**config.mk**
```make
export PLATFORM = asap7
export DESIGN_NAME = tlu_handshake_rx
export DESIGN_NICKNAME = d
export VERILOG_FILES = /design/src/rtl/tlu_rx_pkg.sv /design/src/rtl/generic_fifo.sv /design/src/rtl/tlu_handshake_rx.sv
export SDC_FILE = /design/constraint.sdc
export NUM_CORES = 1
export LEC_CHECK = 0
export ABC_AREA = 0
export BUFFER_PORTS_ARGS = -buffer_cell BUFx2_ASAP7_75t_R
export CAP_MARGIN = 0
export CORE_ASPECT_RATIO = 1.4
export CORE_MARGIN = 1
export CORE_UTILIZATION = 60
export CORNER = TC
export DETAILED_ROUTE_END_ITERATION = 12
export PLACE_DENSITY = 0.8
export SLEW_MARGIN = 20
export SYNTH_ARGS = -nofsm -noshare
export SYNTH_HDL_FRONTEND = slang
export SYNTH_HIERARCHICAL = 1
export SYNTH_MINIMUM_KEEP_SIZE = 0
export SYNTH_SLANG_ARGS = --single-unit
```
**constraint.sdc**
```tcl
# times in ps, capacitances in fF
create_clock -name BUS_CLK -period 775 [get_ports BUS_CLK]
set_input_delay 38.75 -clock BUS_CLK [delete_from_list [all_inputs] [get_ports BUS_CLK]]
set_output_delay 38.75 -clock BUS_CLK [all_outputs]
set_load 0.5 [all_outputs]
```
**src/rtl/tlu_rx_pkg.sv**
```systemverilog
// Shared definitions for the TLU trigger-handshake receiver.
//   state_e       : handshake FSM states
//   TRG_WORD_FLAG : marker bit set in every trigger word pushed to the readout queue
//   MIN_CLK_DIV   : smallest usable TLU_CLOCK half period (BUS_CLK cycles); covers the
//                   2-FF synchroniser delay on the returning data line
//   DEFAULT_BITS  : trigger-number width used when TRIGGER_BITS is 0
package tlu_rx_pkg;

  typedef enum logic [2:0] {
    IDLE,
    BUSY_WAIT,
    SHIFT,
    STORE,
    RELEASE
  } state_e;

  localparam logic [31:0] TRG_WORD_FLAG = 32'h8000_0000;
  localparam logic [7:0]  MIN_CLK_DIV   = 8'd4;
  localparam logic [4:0]  DEFAULT_BITS  = 5'd15;

endpackage

```
**src/rtl/generic_fifo.sv**
```systemverilog
// Generic synchronous first-word-fall-through FIFO.
//   clk, rst : clock, synchronous active-high reset (pointers only)
//   wr_en    : push wr_data; accepted when not full, or when full and a pop happens too
//   rd_en    : pop the head word; ignored while empty
//   rd_data  : head word, valid whenever empty=0 (forced to 0 while empty)
//   empty    : no word held
//   full     : DEPTH words held
module generic_fifo #(
  parameter int WIDTH = 32,
  parameter int DEPTH = 8
) (
  input  logic             clk,
  input  logic             rst,
  input  logic             wr_en,
  input  logic [WIDTH-1:0] wr_data,
  input  logic             rd_en,
  output logic [WIDTH-1:0] rd_data,
  output logic             empty,
  output logic             full
);

  localparam int            AW      = $clog2(DEPTH);
  localparam logic [AW:0]   PTR_ONE = (AW+1)'(1);

  logic [WIDTH-1:0] mem_q [DEPTH];
  logic [AW:0]      wr_ptr_q, wr_ptr_d;
  logic [AW:0]      rd_ptr_q, rd_ptr_d;
  logic             do_wr, do_rd;

  // Pointers carry one extra wrap bit so full and empty are distinguishable.
  always_comb begin
    empty    = (wr_ptr_q == rd_ptr_q);
    full     = (wr_ptr_q[AW] != rd_ptr_q[AW]) && (wr_ptr_q[AW-1:0] == rd_ptr_q[AW-1:0]);
    do_rd    = rd_en && !empty;
    do_wr    = wr_en && (!full || do_rd);
    wr_ptr_d = do_wr ? wr_ptr_q + PTR_ONE : wr_ptr_q;
    rd_ptr_d = do_rd ? rd_ptr_q + PTR_ONE : rd_ptr_q;
    rd_data  = empty ? '0 : mem_q[rd_ptr_q[AW-1:0]];
  end

  always_ff @(posedge clk) begin
    if (do_wr) begin
      mem_q[wr_ptr_q[AW-1:0]] <= wr_data;
    end
    if (rst) begin
      wr_ptr_q <= '0;
      rd_ptr_q <= '0;
    end else begin
      wr_ptr_q <= wr_ptr_d;
      rd_ptr_q <= rd_ptr_d;
    end
  end

endmodule

```
**src/rtl/tlu_handshake_rx.sv**
```systemverilog
// DUT-side responder for the EUDET-style TLU trigger handshake.
// On a trigger it raises TLU_BUSY, clocks the trigger number out of the TLU
// LSB first, queues {1'b1, number} for the readout arbiter and releases BUSY.
//   BUS_CLK, BUS_RST      : clock, synchronous active-high reset
//   ENABLE                : accept new triggers (a running handshake always completes)
//   TRIGGER_BITS, CLK_DIV : number width (0 -> 15), TLU_CLOCK half period (<4 -> 4)
//   TIMEOUT               : max RELEASE cycles waiting for TLU_TRIGGER low
//   TLU_TRIGGER, TLU_RESET: asynchronous inputs from the RJ45 link
//   TLU_BUSY, TLU_CLOCK   : handshake outputs to the TLU
//   TLU_RESET_PULSE       : 1-cycle pulse per synchronised TLU_RESET rising edge
//   FIFO_READ/EMPTY/DATA  : first-word-fall-through queue towards the arbiter
//   *_COUNT               : handshake, lost-word, skipped-number and timeout statistics
module tlu_handshake_rx #(
  parameter int FIFO_DEPTH = 8,
  parameter int TIMEOUT_W  = 16
) (
  input  logic                 BUS_CLK,
  input  logic                 BUS_RST,
  input  logic                 ENABLE,
  input  logic [4:0]           TRIGGER_BITS,
  input  logic [7:0]           CLK_DIV,
  input  logic [TIMEOUT_W-1:0] TIMEOUT,
  input  logic                 TLU_TRIGGER,
  input  logic                 TLU_RESET,
  output logic                 TLU_BUSY,
  output logic                 TLU_CLOCK,
  output logic                 TLU_RESET_PULSE,
  input  logic                 FIFO_READ,
  output logic                 FIFO_EMPTY,
  output logic [31:0]          FIFO_DATA,
  output logic [31:0]          TRIGGER_COUNT,
  output logic [15:0]          LOST_COUNT,
  output logic [15:0]          SKIP_COUNT,
  output logic [15:0]          TIMEOUT_COUNT
);

  import tlu_rx_pkg::*;

  function automatic logic [15:0] sat_inc(input logic [15:0] v);
    return (&v) ? v : v + 16'd1;
  endfunction

  logic trg_s1_q, trg_s2_q, trg_s3_q;
  logic rst_s1_q, rst_s2_q, rst_s3_q;
  logic trg_rise, rst_rise;

  state_e               state_q, state_d;
  logic                 busy_q, busy_d;
  logic                 tclk_q, tclk_d;
  logic                 phase_q, phase_d;     // 0: TLU_CLOCK high half, 1: low half
  logic [7:0]           cnt_q, cnt_d;
  logic [4:0]           bit_q, bit_d;
  logic [TIMEOUT_W-1:0] tcnt_q, tcnt_d;
  logic [TIMEOUT_W:0]   tcnt_inc;
  logic [30:0]          shift_q, shift_d;
  logic [30:0]          prev_q, prev_d;
  logic                 prev_vld_q, prev_vld_d;
  logic                 pend_clr_q, pend_clr_d;
  logic                 rpulse_q, rpulse_d;
  logic [31:0]          trig_cnt_q, trig_cnt_d;
  logic [15:0]          lost_q, lost_d;
  logic [15:0]          skip_q, skip_d;
  logic [15:0]          tmo_q, tmo_d;

  logic [7:0]  div_eff;
  logic [4:0]  nbits_eff;
  logic        cnt_last;
  logic        store, timeout_hit, fifo_full;
  logic [30:0] num_mask, prev_next;
  logic [31:0] word;

  assign trg_rise  = trg_s2_q & ~trg_s3_q;
  assign rst_rise  = rst_s2_q & ~rst_s3_q;
  assign div_eff   = (CLK_DIV < MIN_CLK_DIV) ? MIN_CLK_DIV : CLK_DIV;
  assign nbits_eff = (TRIGGER_BITS == 5'd0) ? DEFAULT_BITS : TRIGGER_BITS;
  assign cnt_last  = (cnt_q == div_eff - 8'd1);
  assign num_mask  = 31'h7FFF_FFFF >> (5'd31 - nbits_eff);
  assign prev_next = (prev_q + 31'd1) & num_mask;
  assign word      = TRG_WORD_FLAG | {1'b0, shift_q};
  assign tcnt_inc  = {1'b0, tcnt_q} + {{TIMEOUT_W{1'b0}}, 1'b1};

  // Handshake FSM and TLU_CLOCK divider
  always_comb begin
    state_d     = state_q;
    busy_d      = busy_q;
    tclk_d      = tclk_q;
    phase_d     = phase_q;
    cnt_d       = cnt_q;
    bit_d       = bit_q;
    tcnt_d      = tcnt_q;
    shift_d     = shift_q;
    store       = 1'b0;
    timeout_hit = 1'b0;
    case (state_q)
      IDLE: begin
        shift_d = '0;
        cnt_d   = '0;
        bit_d   = '0;
        phase_d = 1'b0;
        tclk_d  = 1'b0;
        if (trg_rise && ENABLE) begin
          state_d = BUSY_WAIT;
          busy_d  = 1'b1;
        end
      end
      BUSY_WAIT: begin
        if (cnt_last) begin
          state_d = SHIFT;
          cnt_d   = '0;
          tclk_d  = 1'b1;
          phase_d = 1'b0;
        end else begin
          cnt_d = cnt_q + 8'd1;
        end
      end
      SHIFT: begin
        if (!cnt_last) begin
          cnt_d = cnt_q + 8'd1;
        end else begin
          cnt_d = '0;
          if (!phase_q) begin
            // last high cycle: the TLU has had the whole half period to settle the bit
            shift_d[bit_q] = trg_s2_q;
            tclk_d         = 1'b0;
            phase_d        = 1'b1;
          end else if (bit_q == nbits_eff - 5'd1) begin
            state_d = STORE;
          end else begin
            bit_d   = bit_q + 5'd1;
            tclk_d  = 1'b1;
            phase_d = 1'b0;
          end
        end
      end
      STORE: begin
        store   = 1'b1;
        busy_d  = 1'b0;
        tcnt_d  = '0;
        state_d = RELEASE;
      end
      RELEASE: begin
        if (!trg_s2_q) begin
          state_d = IDLE;
        end else if (tcnt_inc >= {1'b0, TIMEOUT}) begin
          timeout_hit = 1'b1;
          state_d     = IDLE;
        end else begin
          tcnt_d = tcnt_inc[TIMEOUT_W-1:0];
        end
      end
      default: state_d = IDLE;
    endcase
  end

  // Statistics and previous-number tracking
  always_comb begin
    trig_cnt_d = trig_cnt_q;
    lost_d     = lost_q;
    skip_d     = skip_q;
    tmo_d      = tmo_q;
    prev_d     = prev_q;
    prev_vld_d = prev_vld_q;
    pend_clr_d = pend_clr_q;
    rpulse_d   = rst_rise;
    if (store) begin
      trig_cnt_d = trig_cnt_q + 32'd1;
      // a pop in the same cycle frees the slot, so only a full queue without a read drops
      if (fifo_full && !FIFO_READ) lost_d = sat_inc(lost_q);
      if (prev_vld_q && (shift_q != prev_next)) skip_d = sat_inc(skip_q);
      prev_d     = shift_q;
      prev_vld_d = 1'b1;
    end
    if (timeout_hit) tmo_d = sat_inc(tmo_q);
    if (pend_clr_q && (state_q != IDLE) && (state_d == IDLE)) begin
      trig_cnt_d = '0;
      pend_clr_d = 1'b0;
    end
    if (rst_rise) begin
      prev_vld_d = 1'b0;
      // clearing mid-handshake would lose the count of the handshake in flight
      if ((state_q == IDLE) || (state_d == IDLE)) begin
        trig_cnt_d = '0;
        pend_clr_d = 1'b0;
      end else begin
        pend_clr_d = 1'b1;
      end
    end
  end

  always_ff @(posedge BUS_CLK) begin
    trg_s1_q <= TLU_TRIGGER;
    trg_s2_q <= trg_s1_q;
    trg_s3_q <= trg_s2_q;
    rst_s1_q <= TLU_RESET;
    rst_s2_q <= rst_s1_q;
    rst_s3_q <= rst_s2_q;
    shift_q  <= shift_d;
    prev_q   <= prev_d;
    if (BUS_RST) begin
      state_q    <= IDLE;
      busy_q     <= 1'b0;
      tclk_q     <= 1'b0;
      phase_q    <= 1'b0;
      cnt_q      <= '0;
      bit_q      <= '0;
      tcnt_q     <= '0;
      prev_vld_q <= 1'b0;
      pend_clr_q <= 1'b0;
      rpulse_q   <= 1'b0;
      trig_cnt_q <= '0;
      lost_q     <= '0;
      skip_q     <= '0;
      tmo_q      <= '0;
    end else begin
      state_q    <= state_d;
      busy_q     <= busy_d;
      tclk_q     <= tclk_d;
      phase_q    <= phase_d;
      cnt_q      <= cnt_d;
      bit_q      <= bit_d;
      tcnt_q     <= tcnt_d;
      prev_vld_q <= prev_vld_d;
      pend_clr_q <= pend_clr_d;
      rpulse_q   <= rpulse_d;
      trig_cnt_q <= trig_cnt_d;
      lost_q     <= lost_d;
      skip_q     <= skip_d;
      tmo_q      <= tmo_d;
    end
  end

  generic_fifo #(
    .WIDTH (32),
    .DEPTH (FIFO_DEPTH)
  ) u_fifo (
    .clk     (BUS_CLK),
    .rst     (BUS_RST),
    .wr_en   (store),
    .wr_data (word),
    .rd_en   (FIFO_READ),
    .rd_data (FIFO_DATA),
    .empty   (FIFO_EMPTY),
    .full    (fifo_full)
  );

  assign TLU_BUSY        = busy_q;
  assign TLU_CLOCK       = tclk_q;
  assign TLU_RESET_PULSE = rpulse_q;
  assign TRIGGER_COUNT   = trig_cnt_q;
  assign LOST_COUNT      = lost_q;
  assign SKIP_COUNT      = skip_q;
  assign TIMEOUT_COUNT   = tmo_q;

endmodule

```
======== Word-level counts from Yosys, hierarchy flattened ========
Memories as Yosys holds them, arrays and structs flattened. A register that Yosys moved wholly into a read port is not among the register bits.
Cells that the tools add are included.
word-level totals
  memory bits (writable) .................. 248
  input port bits ......................... 35
  bits in read-only memories .............. 0
  latch bits .............................. 0
  bits in registers ....................... 194
  logic and storage cells ................. 161
  memories ................................ 1
memory list
  memory        depth  bits a word  rd ports  clocked after memory_dff  write ports  line                RTL
  u_fifo.mem_q  8      31           1         1                         1            generic_fifo.sv:25  logic [WIDTH-1:0] mem_q [DEPTH];
cells by class
  add/subtract/negate cells ............... 13
  eq/ne operators ......................... 19
  multiplexer cells ....................... 53
  order comparisons ....................... 4
  multipliers ............................. 0
  shift operators ......................... 1
  div/mod/pow operators ................... 0
  reductions and logical operators ........ 38
  bitwise operators ....................... 8
operator list
  cell                                                                  count
  32-bit 2-to-1 mux                                                     5
  31-bit 2-to-1 mux                                                     2
  31-bit one-hot mux with 2 select lines                                1
  16-bit by 1-bit adder with 16-bit output, second input constant       3
  16-bit AND reduction                                                  3
  32-bit by 1-bit adder with 32-bit output, second input constant       1
  16-bit 2-to-1 mux                                                     2
  16-bit one-hot mux with 2 select lines                                1
  31-bit by 1-bit adder with 31-bit output, second input constant       1
  31-bit AND                                                            1
  31-bit bitwise mux                                                    1
  31-bit inequality test                                                1
  31-bit by 5-bit right shift with 31-bit output, first input constant  1
  3-bit 2-to-1 mux                                                      9
  5-bit 2-to-1 mux                                                      4
  1-bit 2-to-1 mux                                                      19
  16-bit by 1-bit adder with 17-bit output, second input constant       1
  17-bit by 16-bit >= comparator with 1-bit output                      1
  8-bit 2-to-1 mux                                                      2
  2-bit inequality test, second input constant                          8
  8-bit one-hot mux with 2 select lines                                 1
  3-bit one-hot mux with 5 select lines                                 1
  3-bit AND reduction                                                   5
  5-bit one-hot mux with 2 select lines                                 1
  other kinds (33)                                                      61

======== Logic depth before layout (Yosys ltp) ========
Gate-level depths: netlist of run 1.
  word-level depth ........................ 13
  gate-level depth with buffers ........... 14
  gate-level depth less buffers ........... 9

======== Hierarchy ========
The synthesis of run 1 kept the hierarchy.
modules (own cells, without submodules)
  module            cells each  seq. area each (µm²)  instances  area an instance (µm²)
  tlu_handshake_rx  1527        54.238                1          188.534
  generic_fifo      1557        77.857                1          188.228

======== Worst setup path before layout of run 1 ========
OpenSTA, ideal clock, no wires.
  path kind ............................... flip-flop to flip-flop
  start ................................... register prev_q[19]
  end ..................................... register skip_q[10], in the netlist SKIP_COUNT[10]
  setup time .............................. 20.2 ps
  arrival time ............................ 477.4 ps
  data required time ...................... 754.8 ps
  path slack .............................. 277.4 ps
  stages on the path, launching flop included .. 13
  cell sequence ........................... DFFHQNx1 > OR5x1 > OR5x1 > BUFx6f > OA211x2 > OA33x2 > AO21x1 > OR5x1 > OR5x1 > BUFx3 > BUFx12f > NAND2x1 > AND3x2
on the way
  word-level cells in the longest chain between the ends .. 5
RTL lines
  what                                      line                     RTL
  from (decl)                               tlu_handshake_rx.sv:56   logic [30:0] prev_q, prev_d;
  from (signal assigned)                    tlu_handshake_rx.sv:198  prev_q <= prev_d;
  31-bit by 1-bit adder with 31-bit output  tlu_handshake_rx.sv:78   assign prev_next = (prev_q + 31'd1) & num_mask;
  31-bit AND                                tlu_handshake_rx.sv:78
  31-bit inequality test                    tlu_handshake_rx.sv:169  if (prev_vld_q && (shift_q != prev_next)) skip_d = sat_inc(skip_q);
  1-bit logical AND                         tlu_handshake_rx.sv:169
  3-bit AND reduction (no line)             n/a
  to (signal assigned)                      tlu_handshake_rx.sv:227  skip_q <= skip_d;
  to (decl)                                 tlu_handshake_rx.sv:62   logic [15:0] skip_q, skip_d;
No other way between the ends.
A chain may end at the register's enable or synchronous reset.

======== Worst setup path in the final report of run 1 ========
  start ................................... register prev_q[0]
  end ..................................... register skip_q[0], in the netlist SKIP_COUNT[0]
Same word-level chain as after synthesis.

==> results of run 1 <==
[where the power goes]
group	switching [mW]	internal (mW)
clock	0.244	0.242
combinational	0.0259	0.0199
sequential	0.00210	0.692
[per-layer routing]
metal / routed length (um) / global-route usage, % / share of wire, % / up-vias
M1: - / - / - / 10550
M7: 0 / 0 / 0 / -
M5: 176 / 1.941 / 2.1 / 0
M6: 0 / 0 / 0 / 0
M4: 863 / 2.341 / 10 / 173
M2: 2771 / 28.19 / 34 / 15030
M3: 4414 / 29.56 / 54 / 1755
[cell type report]
| class | count | area [um^2] | area share, % |
|---|---|---|---|
| Multi-Input combinational cell | 1958 | 204.1 | 52.73 |
| Sequential cell | 453 | 132.1 | 34.13 |
| Inverter | 435 | 19.06 | 4.923 |
| Timing Repair Buffer | 195 | 15.37 | 3.970 |
| Clock buffer | 34 | 8.821 | 2.279 |
| Tap cell | 218 | 6.357 | 1.642 |
| Clock inverter | 7 | 0.9040 | 0.2335 |
| Tie cell | 8 | 0.3499 | 0.09040 |
[registers in the layout (all words and copies together) (netlist names), 3 cells and up, named ones only]
signal and cells:
state_q 3, TRIGGER_COUNT 32, cnt_q 8, prev_q 31, u_fifo/rd_ptr_q 4, u_fifo/wr_ptr_q 4
SKIP_COUNT 16, u_fifo/mem_q 256, LOST_COUNT 16, bit_q 5, TIMEOUT_COUNT 16, shift_q 31
tcnt_q 16
[path summary, 6_finish.rpt]
| kind | to | depth (start not counted) |
|---|---|---|
| worst max-delay path | SKIP_COUNT[0]$_SDFFE_PP0P_ | 11 |
| worst min-delay path | u_fifo/rd_ptr_q[3]$_SDFFE_PP0P_ | 4 |
| worst max register to register | SKIP_COUNT[0]$_SDFFE_PP0P_ | 11 |
| worst min register to register | trg_s2_q$_DFF_P_ | 1 |
[critical path, stage by stage, from the launching register on]
cell,delay (ps)
DFFHQNx1,80
OR5x1,50
BUFx3,32
OR3x1,34
BUFx3,47
OA211x2,48
OA33x2,47
AO21x1,26
OR5x1,49
OR5x1,110
AO21x1,50
OA211x2,36
[cell families after synthesis]
family                   Yosys count
AO/OA/AOI/OAI                    808
flip-flops                       453
XOR/XNOR                          87
other                              1
AND/OR/NAND/NOR                 1062
adder cells (fa/ha/maj)            1
buffers and inverters            672
[placed cells by master (no fill, tap or decap), types with 17 or more instances in the layout]
master / instances
NAND2x1: 240
AND4x1: 39
OR3x1: 140
INVx1: 433
AOI211x1: 23
OA31x2: 50
BUFx2: 167
OA211x2: 166
AND3x1: 357
OAI21x1: 28
OR5x1: 33
AOI21x1: 68
DFFHQNx1: 452
OR4x1: 53
AND2x2: 51
OA21x2: 73
AO21x1: 294
NOR2x1: 57
AND5x1: 17
BUFx16f: 22
OR2x2: 37
AO21x2: 61
XNOR2x2: 72
BUFx3: 26
[timing repair]
| item | CTS | global route |
|---|---|---|
| hold endpoints to repair | 14 | 0 |
| setup buffers | 0 | 0 |
| hold buffers | 14 | 0 |
==> impl_metrics.tcl, run 1 <==
set metrics [dict create \
    outcome "complete, no violations" \
    grtUsageTotal_pct 12.93 \
    setup_slack_ps 123.2 \
    final_nets 3109 \
    arrival_ps 739 \
    slew_violations 0 \
    final_area_um2 387.1 \
    syn_avg_cell_area_um2 0.1222 \
    syn_inst 3084 \
    timing.rr.start "prev_q[0]$_DFFE_PP_" \
    fp-row-count 109 \
    synth-compound-area-share_pct 24.46 \
    fillers 3132 \
    synth_comb_area_leader "simple AND/OR/NAND/NOR gates" \
    hp-class "primary input to register" \
    postCtsResizedCells 0 \
    synth-simple-area-share_pct 25.97 \
    required_ps 862 \
    reg2reg_slack_ps 123 \
    ys_seq_elements 453 \
    setup_viol 0 \
    synth_top_area_share_pct 35.06 \
    vias 27510 \
    peakVddDrop_mv 2.972 \
    rsz0062_at_grt "false" \
    drt_wl_total_um 8225 \
    grt_pass1_vias 25130 \
    async_flop_share_pct 0 \
    tns_ps 0 \
    drc_errors 0 \
    cts_htree_levels 1 \
    critical_path.endpoint_type "register" \
    drive_gt1_share_pct 25.89 \
    synthTopCellsByArea "DFFHQNx1 (35%), AND3x1 (8.3%), AO21x1 (6.8%)" \
    fin_crit_sh_pct 84.11 \
    cts_buffer_depth 3 \
    clock-root-buffer "BUFx8" \
    place_congestion 0.5800 \
    routedWlPerCell_um 2.486 \
    critPathKind "register to register" \
    stdcell_count 3308 \
    maxCapViolations 0 \
    clock_latency_ps 96 \
    clock-skew-final_ps 10.97 \
    place_ws_ps 135.6 \
    overflow 0 \
    powerDensity_nw_per_um2 3167 \
    start_kind "register" \
    yosysWarnings 33 \
    dr.pass1.iters 6 \
    worst_pin_slew_ps 244.9 \
    fmax_ghz 1.534 \
    initial_utilization_pct 60.63 \
    worstSetupStartpoint "prev_q[0]$_DFFE_PP_" \
    port_buffers 150 \
    critical_path.max_fanout 31 \
    hold_violations 0 \
    syn-cell-area_um2 376.8 \
    yosysSeqAreaShare_pct 35.06 \
    hold_ws_ps 7.939 \
    clk_pin_slew_worst_paths_ps 18 \
    period_minus_slack_ps 651.8 \
    diodes 0 \
    ioPinCount 151 \
    die_area_um2 733.6 \
    synth.distinct_cells 50 \
    power_mw 1.226 \
    hpwl_um 5432 \
    fin_util_pct 62.29 \
    dpl_cell_area_um2 375.7 \
    synth_common_cells "DFFHQNx1 (453), INVx1 (435), AND3x1 (357)" \
    die_y_um 31.65 \
    hp-start "FIFO_READ" \
    relSlewSlack_pct 23.46 \
    synth_xor_area_share_pct 3.711 \
    post_drt_via_cell_ratio 8.316 \
    synth_top_area_cell "DFFHQNx1" \
    synth_ff_type "DFFHQNx1" \
    ant_nets 0 \
    place_inst 3251 \
    yosys.area_share.adder_pct 0.03483 \
    clock-sinks 453 \
    cts_tree "done" \
    drtIter0Drc 725 \
    cts_made_buffers 23 \
    core_area_um2 621.4 \
    post-synth-top-count-cell "DFFHQNx1" \
    grt_max_degree 117 \
    die_x_um 23.18 \
    p_leak_nw 391.6 \
    area_growth_pct 2.740 \
    grt_pass1_wl_um 12620 \
]
(Power assumes the default switching activity.)
==> inputs of run 2 (changes only) <==
--- a/config.mk
+++ b/config.mk
@@ -5,7 +5,7 @@
 export SDC_FILE = /design/constraint.sdc
 export NUM_CORES = 1
 export LEC_CHECK = 0
-export ABC_AREA = 0
+export ABC_AREA = 1
 export BUFFER_PORTS_ARGS = -buffer_cell BUFx2_ASAP7_75t_R
 export CAP_MARGIN = 0
 export CORE_ASPECT_RATIO = 1.4
==> constraint.sdc (replaced) <==
# times in ps, capacitances in fF
create_clock -name BUS_CLK -period 685 [get_ports BUS_CLK]
set_input_delay 34.25 -clock BUS_CLK [delete_from_list [all_inputs] [get_ports BUS_CLK]]
set_output_delay 34.25 -clock BUS_CLK [all_outputs]
set_load 0.5 [all_outputs]
==> impl_metrics.tcl, run 2 <==
set metrics [dict create \
    drtIter0Drc 509 \
    core_area_um2 694.2 \
    grt_pass1_vias 26930 \
    worst_pin_slew_ps 312.4 \
    synth_ff_type "DFFHQNx1" \
    die_y_um 33.38 \
    ant_nets 0 \
    critical_path.endpoint_type "primary output" \
    fin_crit_sh_pct 87.28 \
    cts_buffer_depth 3 \
    grtUsageTotal_pct 12.66 \
    yosysSeqAreaShare_pct 31.31 \
    async_flop_share_pct 0 \
    wl_m2_um 2943 \
    hold_ws_ps 1.965 \
    path_common_cell "AO21x1" \
    postCtsResizedCells 0 \
    p_switching_mw 0.3264 \
    diodes 0 \
    p_clk_share_pct 40.6 \
    period_minus_slack_ps 597.8 \
    critPathKind "register to primary output" \
    clock-sinks 453 \
    syn-num-nets 3454 \
    worstPathCellList "INVx3 > BUFx10 > AO21x1 > AO21x1 > AO21x1 > AOI21x1 > BUFx2" \
    power.share.sequential_pct 54.8 \
    clock-skew-final_ps 13.08 \
    synth_common_cells "INVx1 (465), DFFHQNx1 (453), NAND2x1 (413)" \
    die_area_um2 814.8 \
    synth_top_area_share_pct 31.31 \
    die_x_um 24.41 \
    max_stage_delay_ps 111 \
    ys_seq_elements 453 \
    largest_reg_flops 256 \
    syn_avg_cell_area_um2 0.1234 \
    hp-class "primary input to register" \
    power_frac_comb_pct 4.6 \
    critical_path.max_fanout 108 \
    post_drt_via_cell_ratio 7.645 \
    drive_gt1_share_pct 15.88 \
    synth_top_area_cell "DFFHQNx1" \
    cpMaxStageDelayCell "DFFHQNx3" \
    synthTopCellsByArea "DFFHQNx1 (31%), OAI21x1 (10%), NAND3x1 (9.0%)" \
    powerDensity_nw_per_um2 3295 \
    syn-cell-area_um2 421.9 \
    fp-row-count 115 \
    clock_latency_ps 100 \
    p_leak_nw 403.5 \
    routedWlPerCell_um 2.360 \
    vias 27940 \
    final_nets 3443 \
    drc_errors 0 \
    outcome "complete, no violations" \
    mostFrequentLayoutCell "INVx1" \
    required_ps 651 \
    place_congestion 0.5921 \
    wl_m4_um 750 \
    power.internal_mw 1.107 \
    dpl_cell_area_um2 423.5 \
    syn_inst 3419 \
    clk_pin_slew_worst_paths_ps 18 \
    dr.pass1.iters 4 \
    drt_wl_total_um 8625 \
    grt_max_degree 109 \
    cts_setup_buffers 0 \
    cts_htree_levels 1 \
    relSlewSlack_pct 2.371 \
    grt_pass1_wl_um 13590 \
    final_cell_mix "INVx1 (455), DFFHQNx1 (451), NAND2x1 (413)" \
    rsz0062_at_grt "false" \
    hpwl_um 5963 \
    final_area_um2 435.1 \
    slew_violations 0 \
    arrival_ps 564 \
    setup_viol 0 \
    initial_utilization_pct 60.78 \
    cts_tree "done" \
    fin_util_pct 62.68 \
    swShare_pct 22.77 \
    fmax_ghz 1.673 \
    port_buffers 150 \
    hold_violations 0 \
    yosysWarnings 33 \
    peakVddDrop_mv 1.822 \
    cts_made_buffers 24 \
    post-synth-top-count-cell "INVx1" \
    maxCapViolations 0 \
    overflow 0 \
    area_growth_pct 3.120 \
    synth.distinct_cells 41 \
    ioPinCount 151 \
    clock-root-buffer "BUFx8" \
    tns_ps 0 \
    m3RoutedLength_um 4746 \
    start_kind "register" \
]
-- run 2: routing by layer --
metal  part of all wire (%)  GRT usage, %
M2                       34         27.31
M3                       55         29.67
M4                      8.7         1.766
M5                      2.1         1.923
M6                        0             0
M7                        0             0
-- run 2: critical path, delay by kind of cell, from the launching register on --
kind	cells	cell delay, ps
compound gates	4	125
buf+inv	3	127
flops	1	111
-- run 2: area by class of cell --
cell class,instances,area (um^2)
fill,3457,259.1
multi-input combinational,2242,247.4
sequential,453,132.1
inverter,475,21.11
timing repair buffer,211,17.51
clock buffer,36,9.667
tap,230,6.707
clock inverter,7,0.5686
tie,1,0.04374
-- run 2: timing repair --
action	CTS	global route
endpoints found under the hold margin	8	0
endpoints found under the setup margin	0	0
hold buffers	11	0
-- run 2: metrics by stage --
stage	power, mW	worst slack (ps)	instances
6_report	1.434	87.15	3655
5_1_grt	1.456	73.68	3655
4_1_cts	1.436	101.1	3653
3_5_place_dp	0.8800	109.8	3599
3_3_place_gp	0.8791	118.3	3599
2_1_floorplan	0.8726	209.8	3419
-- run 2: worst paths after layout --
kind                                        startpoint                          end  slack [ps]  depth (start not counted)
worst max-delay path                          register                FIFO_DATA[11]          87                          7
worst max register to register  tcnt_q[0]$_SDFFE_PP0P_  TRIGGER_COUNT[5]$_SDFF_PP0_          94                         16
worst min-delay path                           BUS_RST   SKIP_COUNT[8]$_SDFFE_PP0P_           2                          3
worst min register to register        rst_s1_q$_DFF_P_             rst_s2_q$_DFF_P_          42                          1
-- run 2: cell families after synthesis --
| family | Yosys count | share of synthesized area (%) |
|---|---|---|
| other cells | 1 | 0.01037 |
| xor+xnor | 117 | 4.454 |
| flops | 453 | 31.31 |
| simple gates | 1159 | 30.37 |
| buf+inv | 723 | 10.06 |
| fa+ha+maj | 1 | 0.03110 |
| compound gates | 965 | 23.76 |
-- run 2: power groups by stage --
stage | Clock, mW | Combinational [mW] | Sequential (mW)
6_report | 0.581 | 0.0663 | 0.786
5_1_grt | 0.603 | 0.0692 | 0.784
4_1_cts | 0.582 | 0.0662 | 0.787
3_5_place_dp | 0 | 0.0650 | 0.815
3_3_place_gp | 0 | 0.0641 | 0.815
2_1_floorplan | 0 | 0.0581 | 0.815
==> inputs of run 3 (changes only) <==
--- a/config.mk
+++ b/config.mk
@@ -14,6 +14,7 @@
 export CORNER = TC
 export DETAILED_ROUTE_END_ITERATION = 12
 export PLACE_DENSITY = 0.8
+export RECOVER_POWER = 50
 export SLEW_MARGIN = 20
 export SYNTH_ARGS = -nofsm -noshare
 export SYNTH_HDL_FRONTEND = slang
==> impl_metrics.tcl, run 3 (same netlist as run 2, synthesis figures left out) <==
set metrics [dict create \
    mostFrequentLayoutCell "INVx1" \
    post_drt_via_cell_ratio 7.684 \
    hold_violations 0 \
    cpMaxStageDelayCell "DFFHQNx3" \
    worst_pin_slew_ps 374.7 \
    core_area_um2 694.2 \
    maxCapViolations 0 \
    drtIter0Drc 452 \
    ctsHoldBuffers 11 \
    p_switching_mw 0.3263 \
    p_clk_share_pct 40.5 \
    hold_ws_ps 4.181 \
    fmax_ghz 1.632 \
    start_kind "register" \
    tns_ps 0 \
    initial_utilization_pct 60.78 \
    largest_reg_flops 256 \
    postCtsResizedCells 0 \
    power.internal_mw 1.107 \
    p_leak_nw 400.5 \
    outcome "finished, violations left" \
    ant_nets 0 \
    clock-skew-final_ps 11.67 \
    dpl_cell_area_um2 423.5 \
    clock-sinks 453 \
    hpwl_um 5963 \
    arrival_ps 579 \
    hp-class "primary input to register" \
    critical_path.max_fanout 108 \
    cts_buffer_depth 3 \
    cts_setup_buffers 0 \
    diodes 0 \
    vias 28090 \
    grt_pass1_vias 26930 \
    fin_util_pct 62.56 \
    period_minus_slack_ps 612.8 \
    power_frac_comb_pct 4.6 \
    critPathKind "register to primary output" \
    ioPinCount 151 \
    area_growth_pct 2.916 \
    fp-row-count 115 \
    relSlewSlack_pct -17.10 \
    final_nets 3443 \
    max_stage_delay_ps 110 \
    swShare_pct 22.76 \
    setup_viol 0 \
    die_area_um2 814.8 \
    crit_buf_inv 3 \
    drive_gt1_share_pct 15.65 \
    grt_pass1_wl_um 13590 \
    required_ps 651 \
    fin_crit_sh_pct 89.46 \
    cts_made_buffers 24 \
    rsz0062_at_grt "false" \
    powerDensity_nw_per_um2 3301 \
    slew_violations 111 \
    grt_max_degree 109 \
    die_y_um 33.38 \
    place_congestion 0.5921 \
    power_mw 1.433 \
    violations "max-slew violations" \
    overflow 0 \
    die_x_um 24.41 \
    drt_wl_total_um 8634 \
    worstPathCellList "INVx3 > BUFx10 > AO21x1 > AO21x1 > AO21x1 > AOI21x1 > BUFx2" \
    path_common_cell "AO21x1" \
    final_cell_mix "INVx1 (461), DFFHQNx1 (451), NAND2x1 (414)" \
    crit_family "compound AO/OA/AOI/OAI gates" \
    routedWlPerCell_um 2.362 \
    drc_errors 0 \
    port_buffers 150 \
    cts_tree "done" \
    final_area_um2 434.2 \
    clk_pin_slew_worst_paths_ps 19 \
    peakVddDrop_mv 1.831 \
    critical_path.endpoint_type "primary output" \
    dr.pass1.iters 6 \
    cts_htree_levels 1 \
    grtUsageTotal_pct 12.66 \
    power.share.sequential_pct 54.8 \
    clock-root-buffer "BUFx8" \
    clock_latency_ps 99 \
]
==> run 3: cell count changes in the layout (fill, tap and decap cells not counted), moves of 5 or more <==
cell	change
BUFx3	-11
BUFx6f	-5
INVx2	-6
INVx1	+6
BUFx2	+17
==> run 3: final cells by class <==
type | count | area, um^2
Clock buffer | 36 | 9.667
Sequential cell | 453 | 132.1
Tap cell | 230 | 6.707
Timing Repair Buffer | 211 | 16.85
Inverter | 475 | 21.02
Clock inverter | 7 | 0.5686
Tie cell | 1 | 0.04374
Fill cell | 3454 | 259.9
Multi-Input combinational cell | 2242 | 247.2
==> run 3: path summary, 6_finish.rpt <==
path | to | cells past startpoint | slack [ps] | from
worst max-delay path | FIFO_DATA[11] | 7 | 72 | register
worst min-delay path | rst_s1_q$_DFF_P_ | 5 | 4 | TLU_RESET
worst max register to register | TRIGGER_COUNT[5]$_SDFF_PP0_ | 16 | 95 | tcnt_q[0]$_SDFFE_PP0P_
worst min register to register | rst_s3_q$_DFF_P_ | 1 | 41 | rst_s2_q$_DFF_P_
==> run 3: through the flow <==
| step | cells | setup WS [ps] |
|---|---|---|
| 3_3_place_gp | 3599 | 118.3 |
| 2_1_floorplan | 3419 | 209.8 |
| 5_1_grt | 3655 | 71.87 |
| 6_report | 3655 | 72.18 |
| 3_5_place_dp | 3599 | 109.8 |
| 4_1_cts | 3653 | 101.1 |
==> run 3: power groups by stage <==
stage          sequential (mW)  combinational, mW  clock, mW
4_1_cts                  0.787             0.0662      0.582
3_5_place_dp             0.815             0.0650          0
5_1_grt                  0.784             0.0692      0.603
2_1_floorplan            0.815             0.0581          0
6_report                 0.786             0.0663      0.581
3_3_place_gp             0.815             0.0641          0
==> run 3: layer usage <==
metal	part of all wire (%)	wire length, um	global-route usage (%)
M2	34	2968	27.31
M3	55	4742	29.67
M4	8.6	740	1.766
M5	2.1	183	1.923
M6	0	0	0
M7	0	0	0
==> run 3: worst min-delay path: stages <==
cell   delay, ps
BUFx2         15
BUFx2         17
BUFx2         17
BUFx2         17
BUFx2         17
